--- config.mk ---
export PLATFORM = asap7
export DESIGN_NAME = rgb_pwm_meter
export DESIGN_NICKNAME = d
export VERILOG_FILES = /design/src/rtl/rgb_pwm_meter.sv
export SDC_FILE = /design/constraint.sdc
export NUM_CORES = 1
export LEC_CHECK = 0
export BUFFER_PORTS_ARGS = -buffer_cell BUFx3_ASAP7_75t_R
export CAP_MARGIN = 25
export CORE_UTILIZATION = 65
export CORNER = BC
export CTS_CLUSTER_DIAMETER = 5
export DETAILED_ROUTE_END_ITERATION = 16
export PLACE_DENSITY_LB_ADDON = 0.12
export SLEW_MARGIN = 20
export SYNTH_ARGS = -nofsm -noshare
export SYNTH_HDL_FRONTEND = slang
export SYNTH_SLANG_ARGS = --single-unit
--- constraint.sdc ---
# times in ps, capacitances in fF
create_clock -name clk -period 490 [get_ports clk]
set_clock_uncertainty 5 [all_clocks]
set_input_delay 98 -clock clk [delete_from_list [all_inputs] [get_ports clk]]
set_output_delay 98 -clock clk [all_outputs]
set_load 2 [all_outputs]
--- src/rtl/rgb_pwm_meter.sv ---
// rgb_pwm_meter: measures per-channel on-time of three LED drive lines over a fixed window.
// Ports: clk, rst_n (async assert, sync release); led_in {b,g,r} asynchronous lines;
//   duty_r/g/b on-cycles of last published window; duty_valid/duty_ready handshake;
//   overrun sticky flag for a window that completed while the previous result was unconsumed.
// Option: RGB_PWM_METER_EDGE_COUNT_EN adds edges_r/g/b, rising on-transitions per window.
module rgb_pwm_meter #(
  parameter int unsigned PERIOD = 256,
  parameter int unsigned CNT_W = 9,
  parameter bit ACTIVE_LOW = 1'b1
) (
  input  logic             clk,
  input  logic             rst_n,
  input  logic [2:0]       led_in,
  output logic [CNT_W-1:0] duty_r,
  output logic [CNT_W-1:0] duty_g,
  output logic [CNT_W-1:0] duty_b,
  output logic             duty_valid,
  input  logic             duty_ready,
  output logic             overrun
`ifdef RGB_PWM_METER_EDGE_COUNT_EN
  ,
  output logic [CNT_W-1:0] edges_r,
  output logic [CNT_W-1:0] edges_g,
  output logic [CNT_W-1:0] edges_b
`endif
);
  localparam int WC_W = $clog2(PERIOD);
  typedef enum logic {SYNC, MEASURE} state_t;
  state_t state;
  logic rst_s;
  logic sc;
  logic [2:0] s1, s2, on;
  logic [WC_W-1:0] wcnt;
  logic [2:0][CNT_W-1:0] acc, tot, duty;
  logic wend, load;
  assign on = s2 ^ {3{ACTIVE_LOW}};
  assign wend = (state == MEASURE) && (wcnt == WC_W'(PERIOD - 1));
  // the window-end sample is part of the published total
  assign load = wend && (!duty_valid || duty_ready);
  assign duty_r = duty[0];
  assign duty_g = duty[1];
  assign duty_b = duty[2];
  always_comb begin
    for (int i = 0; i < 3; i++) tot[i] = acc[i] + CNT_W'(on[i]);
  end
`ifdef RGB_PWM_METER_EDGE_COUNT_EN
  logic [2:0] prev;
  logic [2:0][CNT_W-1:0] ecnt, etot, edges;
  assign edges_r = edges[0];
  assign edges_g = edges[1];
  assign edges_b = edges[2];
  always_comb begin
    for (int i = 0; i < 3; i++) etot[i] = ecnt[i] + CNT_W'(on[i] & ~prev[i]);
  end
  // edge history runs through window boundaries so a rise on the first sample still counts
  always_ff @(posedge clk or negedge rst_n) begin
    if (!rst_n) begin
      prev  <= '0;
      ecnt  <= '0;
      edges <= '0;
    end else if (rst_s) begin
      prev <= on;
      if (state == MEASURE) begin
        for (int i = 0; i < 3; i++) ecnt[i] <= wend ? '0 : etot[i];
        if (load) edges <= etot;
      end
    end
  end
`endif
  // rst_s delays release by one edge so every register leaves reset on the same clock
  always_ff @(posedge clk or negedge rst_n) begin
    if (!rst_n) begin
      rst_s      <= 1'b0;
      state      <= SYNC;
      sc         <= 1'b0;
      s1         <= '0;
      s2         <= '0;
      wcnt       <= '0;
      acc        <= '0;
      duty       <= '0;
      duty_valid <= 1'b0;
      overrun    <= 1'b0;
    end else if (!rst_s) begin
      rst_s <= 1'b1;
    end else begin
      s1 <= led_in;
      s2 <= s1;
      if (state == SYNC) begin
        sc <= 1'b1;
        if (sc) state <= MEASURE;
      end else begin
        wcnt <= wend ? '0 : wcnt + 1'b1;
        for (int i = 0; i < 3; i++) acc[i] <= wend ? '0 : tot[i];
        if (load) begin
          duty       <= tot;
          duty_valid <= 1'b1;
        end else if (wend) overrun <= 1'b1;
        else if (duty_ready) duty_valid <= 1'b0;
      end
    end
  end
endmodule

==> impl_metrics.yaml, run 1 <==
detailed_routing:
  ant_nets: 0
  drt_iter0_markers: 112
  dr.pass1.iters: 4
  drt-vias-per-instance: 6.761
  routed-via-count: 3820
  postRouteWirelength_microns: 953
  wl_m2_microns: 359
  wl_per_cell_microns: 1.687
  drc: 0
  route.m4.wl_microns: 77
  wl_m3_microns: 494
power:
  power.density_nw_per_um2: 7322
  comb_power_share_pct: 23.3
  power.switching_mw: 0.1676
  pwr-share-clk_pct: 30.6
  switching_share_pct: 34.39
  irDropWorstVdd_mv: 1.977
  cellLeakagePower_nw: 33.38
  pwr-share-seq_pct: 46.0
  p_int_mw: 0.3196
global_routing:
  grt_pass1_wl_microns: 1626
  grtUsageTotal_pct: 9.169
  grt_max_degree: 45
  overflow: 0
  grt_pass1_vias: 3588
setup_path:
  cp-end-kind: "flip-flop"
  worstPathRequired_ps: 528
  arrival_ps: 327
  crit_type: "flip-flop to flip-flop"
  startpoint_type: "flip-flop"
  path_max_fanout: 31
clock_tree:
  cts_buffers: 9
  clk_latency_ps: 46
  cts_root_buf: "BUFx2"
  ctsResizeCount: 0
  cts_sinks: 73
  htreeDepth: 3
  cts_setup_buffers: 0
  clock_path_buffers: 2
  cts_hold_buffers: 0
  clkSlewWorstSetupHoldPaths_ps: 25
  cts_tree: "done"
final_layout:
  drive_gt1_share_pct: 30.58
  fin_util_pct: 77.15
  fillCellCount: 450
  mostFrequentLayoutCells: "TIEHIx1, DFFASRHQNx1, INVx1"
  layout.cells.non_filler: 565
  mostFrequentLayoutCell: "TIEHIx1"
  n_antenna_cell: 0
  synthToLayoutAreaGrowth_pct: 14.04
  nets: 499
outcome:
  status: "completed"
yosys:
  synthDistinctLibCells: 36
  ys_ff_latch: 73
  synth_comb_area_leader: "compound AO/OA/AOI/OAI gates"
  avgSynthCellArea_sq_um: 0.1477
  synth-compound-area-share_pct: 20.36
  syn-cell-area_sq_um: 58.35
  ys_warn_count: 1
  yosys.area_share.xor_xnor_pct: 5.772
  async_flop_share_pct: 100.0
  synthAdderAreaFrac_pct: 0
  yosys.area_share.simple_pct: 18.47
  ys.flop_type: "DFFASRHQNx1"
  synth-seq-area-share_pct: 47.43
  synthCells: 395
place:
  numPortBuffers: 34
  hpwl_microns: 676.9
  dp_cells: 550
  place.gp.congestion: 0.5373
  post-place-ws_ps: 208.3
run:
  maxCapViolations: 0
floorplan:
  core_area_sq_um: 86.26
  die_w_microns: 11.47
  die-area_sq_um: 131.7
  pin_count: 35
  die_h_microns: 11.47
  initial_core_util_pct: 67.65
  rows: 34
timing:
  period_share_pct: 58.81
  slew_viol_final: 0
  fmax_ghz: 3.470
  hold_ws_ps: 31.29
  rsz0062_at_grt: "false"
  hold_viol_final: 0
  worstMarginPinSlew_ps: 108.5
  setup_tns_ps: 0
  max-slew-margin-rel_pct: 66.09
  worst_slack_ps: 201.8
  finalSetupViolCount: 0
  period_needed_ps: 288.2
min_path:
  hold_class: "flip-flop to flip-flop"
[flip-flops by register name, summed over array words and instances, names as in the netlist]
register / count
wcnt: 8
overrun: 1
acc: 27
rst_s: 1
state: 1
duty_r: 9
duty_g: 9
s2: 3
s1: 3
duty_valid: 1
duty_b: 9
sc: 1
[per-stage QoR]
step                total power [mW]  instance area, sq um
floorplan                     0.3280                 61.54
global placement              0.3371                 64.60
detailed placement            0.3416                 64.92
CTS                           0.4873                 66.54
global route                  0.5019                 66.54
finish                        0.4872                 66.54
[Yosys cell counts, types with 4 or more instances]
library cell | count | share of area (%)
AND2x2 | 25 | 3.7
AND3x1 | 9 | 1.3
AND4x1 | 8 | 1.4
AND5x1 | 4 | 0.80
AO21x1 | 30 | 4.5
AO21x2 | 14 | 2.4
AO22x1 | 4 | 0.90
AO31x2 | 7 | 2.8
AO32x1 | 4 | 0.80
AOI21x1 | 6 | 1.2
BUFx2 | 14 | 1.7
BUFx6f | 4 | 1.0
DFFASRHQNx1 | 73 | 47
INVx1 | 62 | 4.6
NAND2x1 | 9 | 1.3
NOR2x1 | 12 | 1.8
OA211x2 | 4 | 0.80
OA21x2 | 15 | 2.6
OAI21x1 | 14 | 2.8
OR2x2 | 7 | 1.0
OR3x1 | 17 | 2.5
OR4x1 | 9 | 1.6
OR5x1 | 4 | 0.80
XNOR2x2 | 16 | 4.4
XOR2x2 | 5 | 1.4
[path summary, 6_finish.rpt]
check / endpoint / depth (start not counted) / start / slack, ps
worst max-delay path: acc[15] / 4 / rst_s / 202
worst min register to register: state / 1 / sc / 31
worst min-delay path: state / 1 / sc / 31
max in group asynchronous: duty_r[5] / 2 / rst_n / 367
min in group asynchronous: acc[24] / 1 / rst_n / 51
worst max register to register: acc[15] / 4 / rst_s / 202
[routing by layer]
layer | track usage (%) | up-vias | part of all wire (%)
M1 | - | 1452 | -
M5 | 2.519 | 0 | 2.2
M2 | 21.51 | 2106 | 38
M3 | 18.80 | 234 | 52
M7 | 0 | - | 0
M6 | 0 | 0 | 0
M4 | 2.074 | 28 | 8.1
[cell type report]
type,count,area [sq um],area share (%)
Tie cell,74,3.237,4.864
Tap cell,68,1.983,2.980
Clock buffer,14,1.545,2.323
Multi-Input combinational cell,238,26.03,39.11
Inverter,62,2.712,4.075
Timing Repair Buffer,35,3.295,4.952
Clock inverter,1,0.07290,0.1096
Sequential cell,73,27.67,41.59
[worst max-delay path, cell delays in order, from the launching register on]
cell and delay, ps:
DFFASRHQNx1 84, NOR2x1 70, OA21x2 57, OA211x2 45
OR3x1 19
[logic make-up after synthesis]
group	Yosys count
other	1
DFF	73
buffers and inverters	83
and+or+nand+nor	113
xor gates and xnor gates	21
AOI/OAI and AO/OA	104
[power by group through the flow]
| stage | registers (mW) | logic (mW) | clock network (mW) |
|---|---|---|---|
| 4_1_cts | 0.224 | 0.113 | 0.150 |
| 6_report | 0.224 | 0.114 | 0.149 |
| 5_1_grt | 0.227 | 0.119 | 0.156 |
| 3_5_place_dp | 0.229 | 0.113 | 0 |
| 3_3_place_gp | 0.228 | 0.109 | 0 |
| 2_1_floorplan | 0.215 | 0.113 | 0 |
Note: power is estimated with default switching activity, not from simulation.
==> run 2: changes to the inputs <==
--- a/config.mk
+++ b/config.mk
@@ -7,7 +7,7 @@
 export LEC_CHECK = 0
 export BUFFER_PORTS_ARGS = -buffer_cell BUFx3_ASAP7_75t_R
 export CAP_MARGIN = 25
-export CORE_UTILIZATION = 65
+export CORE_UTILIZATION = 60
 export CORNER = BC
 export CTS_CLUSTER_DIAMETER = 5
 export DETAILED_ROUTE_END_ITERATION = 16
==> constraint.sdc (replaced) <==
# times in ps, capacitances in fF
create_clock -name clk -period 290 [get_ports clk]
set_clock_uncertainty 5 [all_clocks]
set_input_delay 58 -clock clk [delete_from_list [all_inputs] [get_ports clk]]
set_output_delay 58 -clock clk [all_outputs]
set_load 2 [all_outputs]
==> run 2 against run 1 <==
Effect of this change: final cell count is 1.4% higher; register-to-register slack worse by 150 ps; sequential power is 68% higher; sequential share of layout area is 0.24 points lower; combinational power is 69% higher; core utilization is 7.1 points lower; wire length is 2.0% higher; largest power group unchanged; highest routed layer unchanged.
==> impl_metrics.yaml, run 2 (same netlist as run 1, synthesis figures left out) <==
global_routing:
  grt_max_degree: 46
  grt_use_m3_pct: 18.96
  busiest_layer: "M2"
  grt_pass1_wl_microns: 1630
  grtUsageTotal_pct: 8.971
  gr-usage-m2_pct: 20.21
  use_m4_pct: 2.035
  overflow: 0
  grt_pass1_vias: 3614
clock_tree:
  clock_path_buffers: 2
  cts_sinks: 73
  htreeDepth: 3
  cts_hold_buffers: 0
  clkSlewWorstSetupHoldPaths_ps: 30
  clk_latency_ps: 48
  cts_buffers: 9
  cts_tree: "done"
  cts_root_buf: "BUFx2"
  ctsResizeCount: 0
  cts_setup_buffers: 0
final_layout:
  nets: 502
  layout.cells.non_filler: 573
  area.sequential_sq_um: 27.67
  multi_input_area_sq_um: 26.03
  largest_reg_flops: 27
  top_register: "acc"
  final_area_sq_um: 66.92
  n_antenna_cell: 0
  synthToLayoutAreaGrowth_pct: 14.69
  mostFrequentLayoutCells: "TIEHIx1, DFFASRHQNx1, INVx1"
  drive_gt1_share_pct: 31.14
  fillCellCount: 518
  mostFrequentLayoutCell: "TIEHIx1"
floorplan:
  rows: 36
  die_h_microns: 11.86
  die_w_microns: 11.86
  pin_count: 35
  die-area_sq_um: 140.7
  core_area_sq_um: 95.53
  initial_core_util_pct: 61.08
place:
  dp_cells: 557
  place_area_sq_um: 65.30
  place.gp.congestion: 0.5536
  numPortBuffers: 34
  post-place-ws_ps: 56.61
  hpwl_microns: 679.6
timing:
  fmax_ghz: 4.150
  period_share_pct: 83.08
  rsz0062_at_grt: "false"
  period_needed_ps: 240.9
  finalSetupViolCount: 0
  setup_tns_ps: 0
  slew_viol_final: 0
  max-slew-margin-rel_pct: 68.87
  hold_ws_ps: 3.838
  hold_viol_final: 0
  worst_slack_ps: 49.06
  worstMarginPinSlew_ps: 99.62
setup_path:
  cp_top_family: "simple AND/OR/NAND/NOR gates"
  cp_slowest_cell: "DFFASRHQNx1"
  cpPeakStageDelay_ps: 55
  path_cells: "OR5x1 -> OR3x1 -> NOR2x2 -> OA21x2"
  crit_type: "flip-flop to flip-flop"
  path_buf_inv: 0
  arrival_ps: 270
  cp-end-kind: "flip-flop"
  worst-r2r-setup-slack_ps: 49
  startpoint_type: "flip-flop"
  worstPathRequired_ps: 319
  path_max_fanout: 25
detailed_routing:
  postRouteWirelength_microns: 972
  drt_iter0_markers: 79
  route.m4.wl_microns: 86
  wl_per_cell_microns: 1.696
  dr.pass1.iters: 3
  wl_m3_microns: 501
  ant_nets: 0
  drt-vias-per-instance: 6.738
  drc: 0
  wl_m2_microns: 357
  routed-via-count: 3861
power:
  power.density_nw_per_um2: 12260
  cellLeakagePower_nw: 33.60
  irDropWorstVdd_mv: 3.719
min_path:
  hold_class: "primary input to asynchronous set/reset pin"
run:
  maxCapViolations: 0
outcome:
  status: "completed"
==> run 2: changes by cell type in the layout (fill, tap and decap cells not counted), sizes merged <==
| cell | delta |
|---|---|
| INV | +2 |
| BUF | +2 |
==> run 2: cell type report <==
cell class | count | share of cell area, %
Clock buffer | 13 | 2.048
Clock inverter | 3 | 0.3704
Inverter | 62 | 4.052
Multi-Input combinational cell | 238 | 38.89
Sequential cell | 73 | 41.35
Tap cell | 72 | 3.137
Tie cell | 74 | 4.837
Timing Repair Buffer | 38 | 5.316
==> run 2: report_power, final <==
group          internal, mW  switching [mW]
Clock                 0.114           0.137
Sequential            0.315          0.0613
Combinational         0.101          0.0920
Total                 0.530           0.291
==> run 2: routing by layer <==
layer | vias to the layer above | share of wire, %
M3 | 218 | 52
M5 | 0 | 2.8
M6 | 0 | 0
M7 | - | 0
M1 | 1459 | -
M4 | 28 | 8.8
M2 | 2156 | 37
==> run 2: worst paths after layout <==
path,startpoint,to,depth (start not counted)
max,wcnt[1],duty_r[2],4
min reg2reg,sc,state,1
min,rst_n,duty_g[1],1
max in group asynchronous,rst_n,s1[2],2
max reg2reg,wcnt[1],duty_r[2],4
min in group clk,led_in[0],s1[0],2
==> run 2: stage by stage <==
step	total power, mW	util, %
6_report	0.8208	70.05
5_1_grt	0.8480	70.05
4_1_cts	0.8217	70.05
3_5_place_dp	0.5758	68.36
3_3_place_gp	0.5707	68.03
2_1_floorplan	0.5542	-
==> run 3: changes to the inputs <==
--- a/config.mk
+++ b/config.mk
@@ -7,7 +7,7 @@
 export LEC_CHECK = 0
 export BUFFER_PORTS_ARGS = -buffer_cell BUFx3_ASAP7_75t_R
 export CAP_MARGIN = 25
-export CORE_UTILIZATION = 60
+export CORE_UTILIZATION = 54
 export CORNER = BC
 export CTS_CLUSTER_DIAMETER = 5
 export DETAILED_ROUTE_END_ITERATION = 16
==> constraint.sdc (replaced) <==
# times in ps, capacitances in fF
create_clock -name clk -period 220 [get_ports clk]
set_clock_uncertainty 5 [all_clocks]
set_input_delay 44 -clock clk [delete_from_list [all_inputs] [get_ports clk]]
set_output_delay 44 -clock clk [all_outputs]
set_load 2 [all_outputs]
==> run 3 against run 2 <==
Effect of this change: first-iteration DRC count increased by 14%; global-route usage decreased by 0.48 points; sequential share of layout area decreased by 1.1 points; clock-buffer cell count unchanged; cell area increased by 2.9%; critical endpoint is now duty_b[1]; largest power group unchanged; highest routed layer is now M6.
==> impl_metrics.yaml, run 3 (same netlist as run 1, synthesis figures left out) <==
floorplan:
  pin_count: 35
  die_w_microns: 12.39
  core_area_sq_um: 106.4
  initial_core_util_pct: 54.85
  rows: 38
  die_h_microns: 12.39
  die-area_sq_um: 153.6
setup_path:
  startpoint_type: "flip-flop"
  path_max_fanout: 24
  path_buf_inv: 0
  crit_type: "flip-flop to flip-flop"
  cp-end-kind: "flip-flop"
  cpPeakStageDelay_ps: 52
  worstPathRequired_ps: 247
  cp_top_family: "simple AND/OR/NAND/NOR gates"
  arrival_ps: 242
  path_cells: "OR5x1 -> OR3x2 -> NOR2x2 -> OA21x2"
  cp_slowest_cell: "DFFASRHQNx1"
detailed_routing:
  wl_m3_microns: 505
  postRouteWirelength_microns: 1015
  drt_iter0_markers: 90
  ant_nets: 0
  drc: 0
  routed-via-count: 3936
  route.m4.wl_microns: 76
  drt-vias-per-instance: 6.571
  wl_m2_microns: 396
  wl_per_cell_microns: 1.694
  top_layer: "M6"
  dr.pass1.iters: 6
timing:
  fmax_ghz: 4.657
  rsz0062_at_grt: "true"
  setup_tns_ps: 0
  slew_viol_final: 0
  period_share_pct: 97.61
  worstMarginPinSlew_ps: 79.79
  period_needed_ps: 214.8
  finalSetupViolCount: 0
  max-slew-margin-rel_pct: 75.07
  hold_ws_ps: 7.453
  hold_viol_final: 0
global_routing:
  grt_pass1_wl_microns: 1693
  overflow: 0
  grt_max_degree: 30
  grtUsageTotal_pct: 8.487
  grt_pass1_vias: 3757
final_layout:
  drive_gt1_share_pct: 34.23
  top_register: "acc"
  synthToLayoutAreaGrowth_pct: 17.97
  multi_input_area_sq_um: 26.04
  largest_reg_flops: 27
  n_antenna_cell: 0
  nets: 527
  mostFrequentLayoutCells: "TIEHIx1, DFFASRHQNx1, INVx1"
  layout.cells.non_filler: 599
  area.sequential_sq_um: 27.67
  mostFrequentLayoutCell: "TIEHIx1"
  fillCellCount: 557
place:
  dp_cells: 580
  hpwl_microns: 737.1
  numPortBuffers: 34
  place.gp.congestion: 0.5388
power:
  total_power_mw: 1.062
  irDropWorstVdd_mv: 4.933
  cellLeakagePower_nw: 35.69
  power.density_nw_per_um2: 15430
clock_tree:
  clock_path_buffers: 2
  clk_latency_ps: 46
  htreeDepth: 3
  cts_sinks: 73
  cts_root_buf: "BUFx2"
  cts_buffers: 9
  clkSlewWorstSetupHoldPaths_ps: 24
  cts_tree: "done"
run:
  maxCapViolations: 0
outcome:
  status: "completed"
min_path:
  hold_class: "primary input to flip-flop"
run 3: cell count changes in the layout (fill, tap and decap cells not counted):
cell     previous run  this run
OR3x1              17        16
BUFx6f              0         5
OR3x2               2         3
INVx5               1         0
BUFx12              2         1
BUFx3              37        54
INVx3               2         0
BUFx2              10        15
BUFx16f             1         0
run 3: where the power goes:
part,total [mW],internal [mW],switching (mW),leakage (nW)
registers,0.470,0.415,0.0549,7.81
logic,0.317,0.162,0.155,27.0
clock network,0.276,0.117,0.159,0.859
run 3: repair_timing:
item                       4_1_cts  5_1_grt
gates resized for setup          0        1
setup endpoints to repair        0       16
hold endpoints to repair         8        3
hold buffers                     1        3
setup buffers                    0        2
run 3: path summary, 6_finish.rpt:
kind / startpoint / end / slack (ps) / depth (start not counted)
min in group asynchronous: rst_n / acc[14] / 9 / 2
worst min register to register: overrun / overrun / 32 / 1
worst min-delay path: duty_ready / overrun / 7 / 3
worst max-delay path: state / duty_b[1] / 5 / 4
worst max register to register: state / duty_b[1] / 5 / 4
max in group asynchronous: rst_n / wcnt[7] / 145 / 3
run 3: worst reg2reg max path, delay by kind of cell, from the launching register on:
family,cells,stage delay [ps]
AOI/OAI and AO/OA,1,35
and+or+nand+nor,3,110
DFF,1,52
run 3: routing by layer:
layer / global-route usage (%) / vias to the layer above
M1: - / 1506
M2: 20.08 / 2195
M3: 16.83 / 201
M4: 1.895 / 31
M5: 3.048 / 3
M6: 0 / 0
M7: 0 / -
run 3: cell type report:
type / count / share of cell area (%)
Clock buffer: 13 / 1.758
Inverter: 62 / 3.940
Timing Repair Buffer: 63 / 8.346
Tie cell: 74 / 4.702
Sequential cell: 73 / 40.20
Multi-Input combinational cell: 238 / 37.83
Tap cell: 76 / 3.220
run 3: stage by stage:
stage	util, %	setup slack (ps)	area (sq um)
5_1_grt	64.71	-0.8862	68.83
4_1_cts	64.27	0.9969	68.37
3_3_place_gp	63.06	7.975	67.08
3_5_place_dp	63.06	4.701	67.08
2_1_floorplan	-	8.457	61.54
6_report	64.71	5.247	68.83
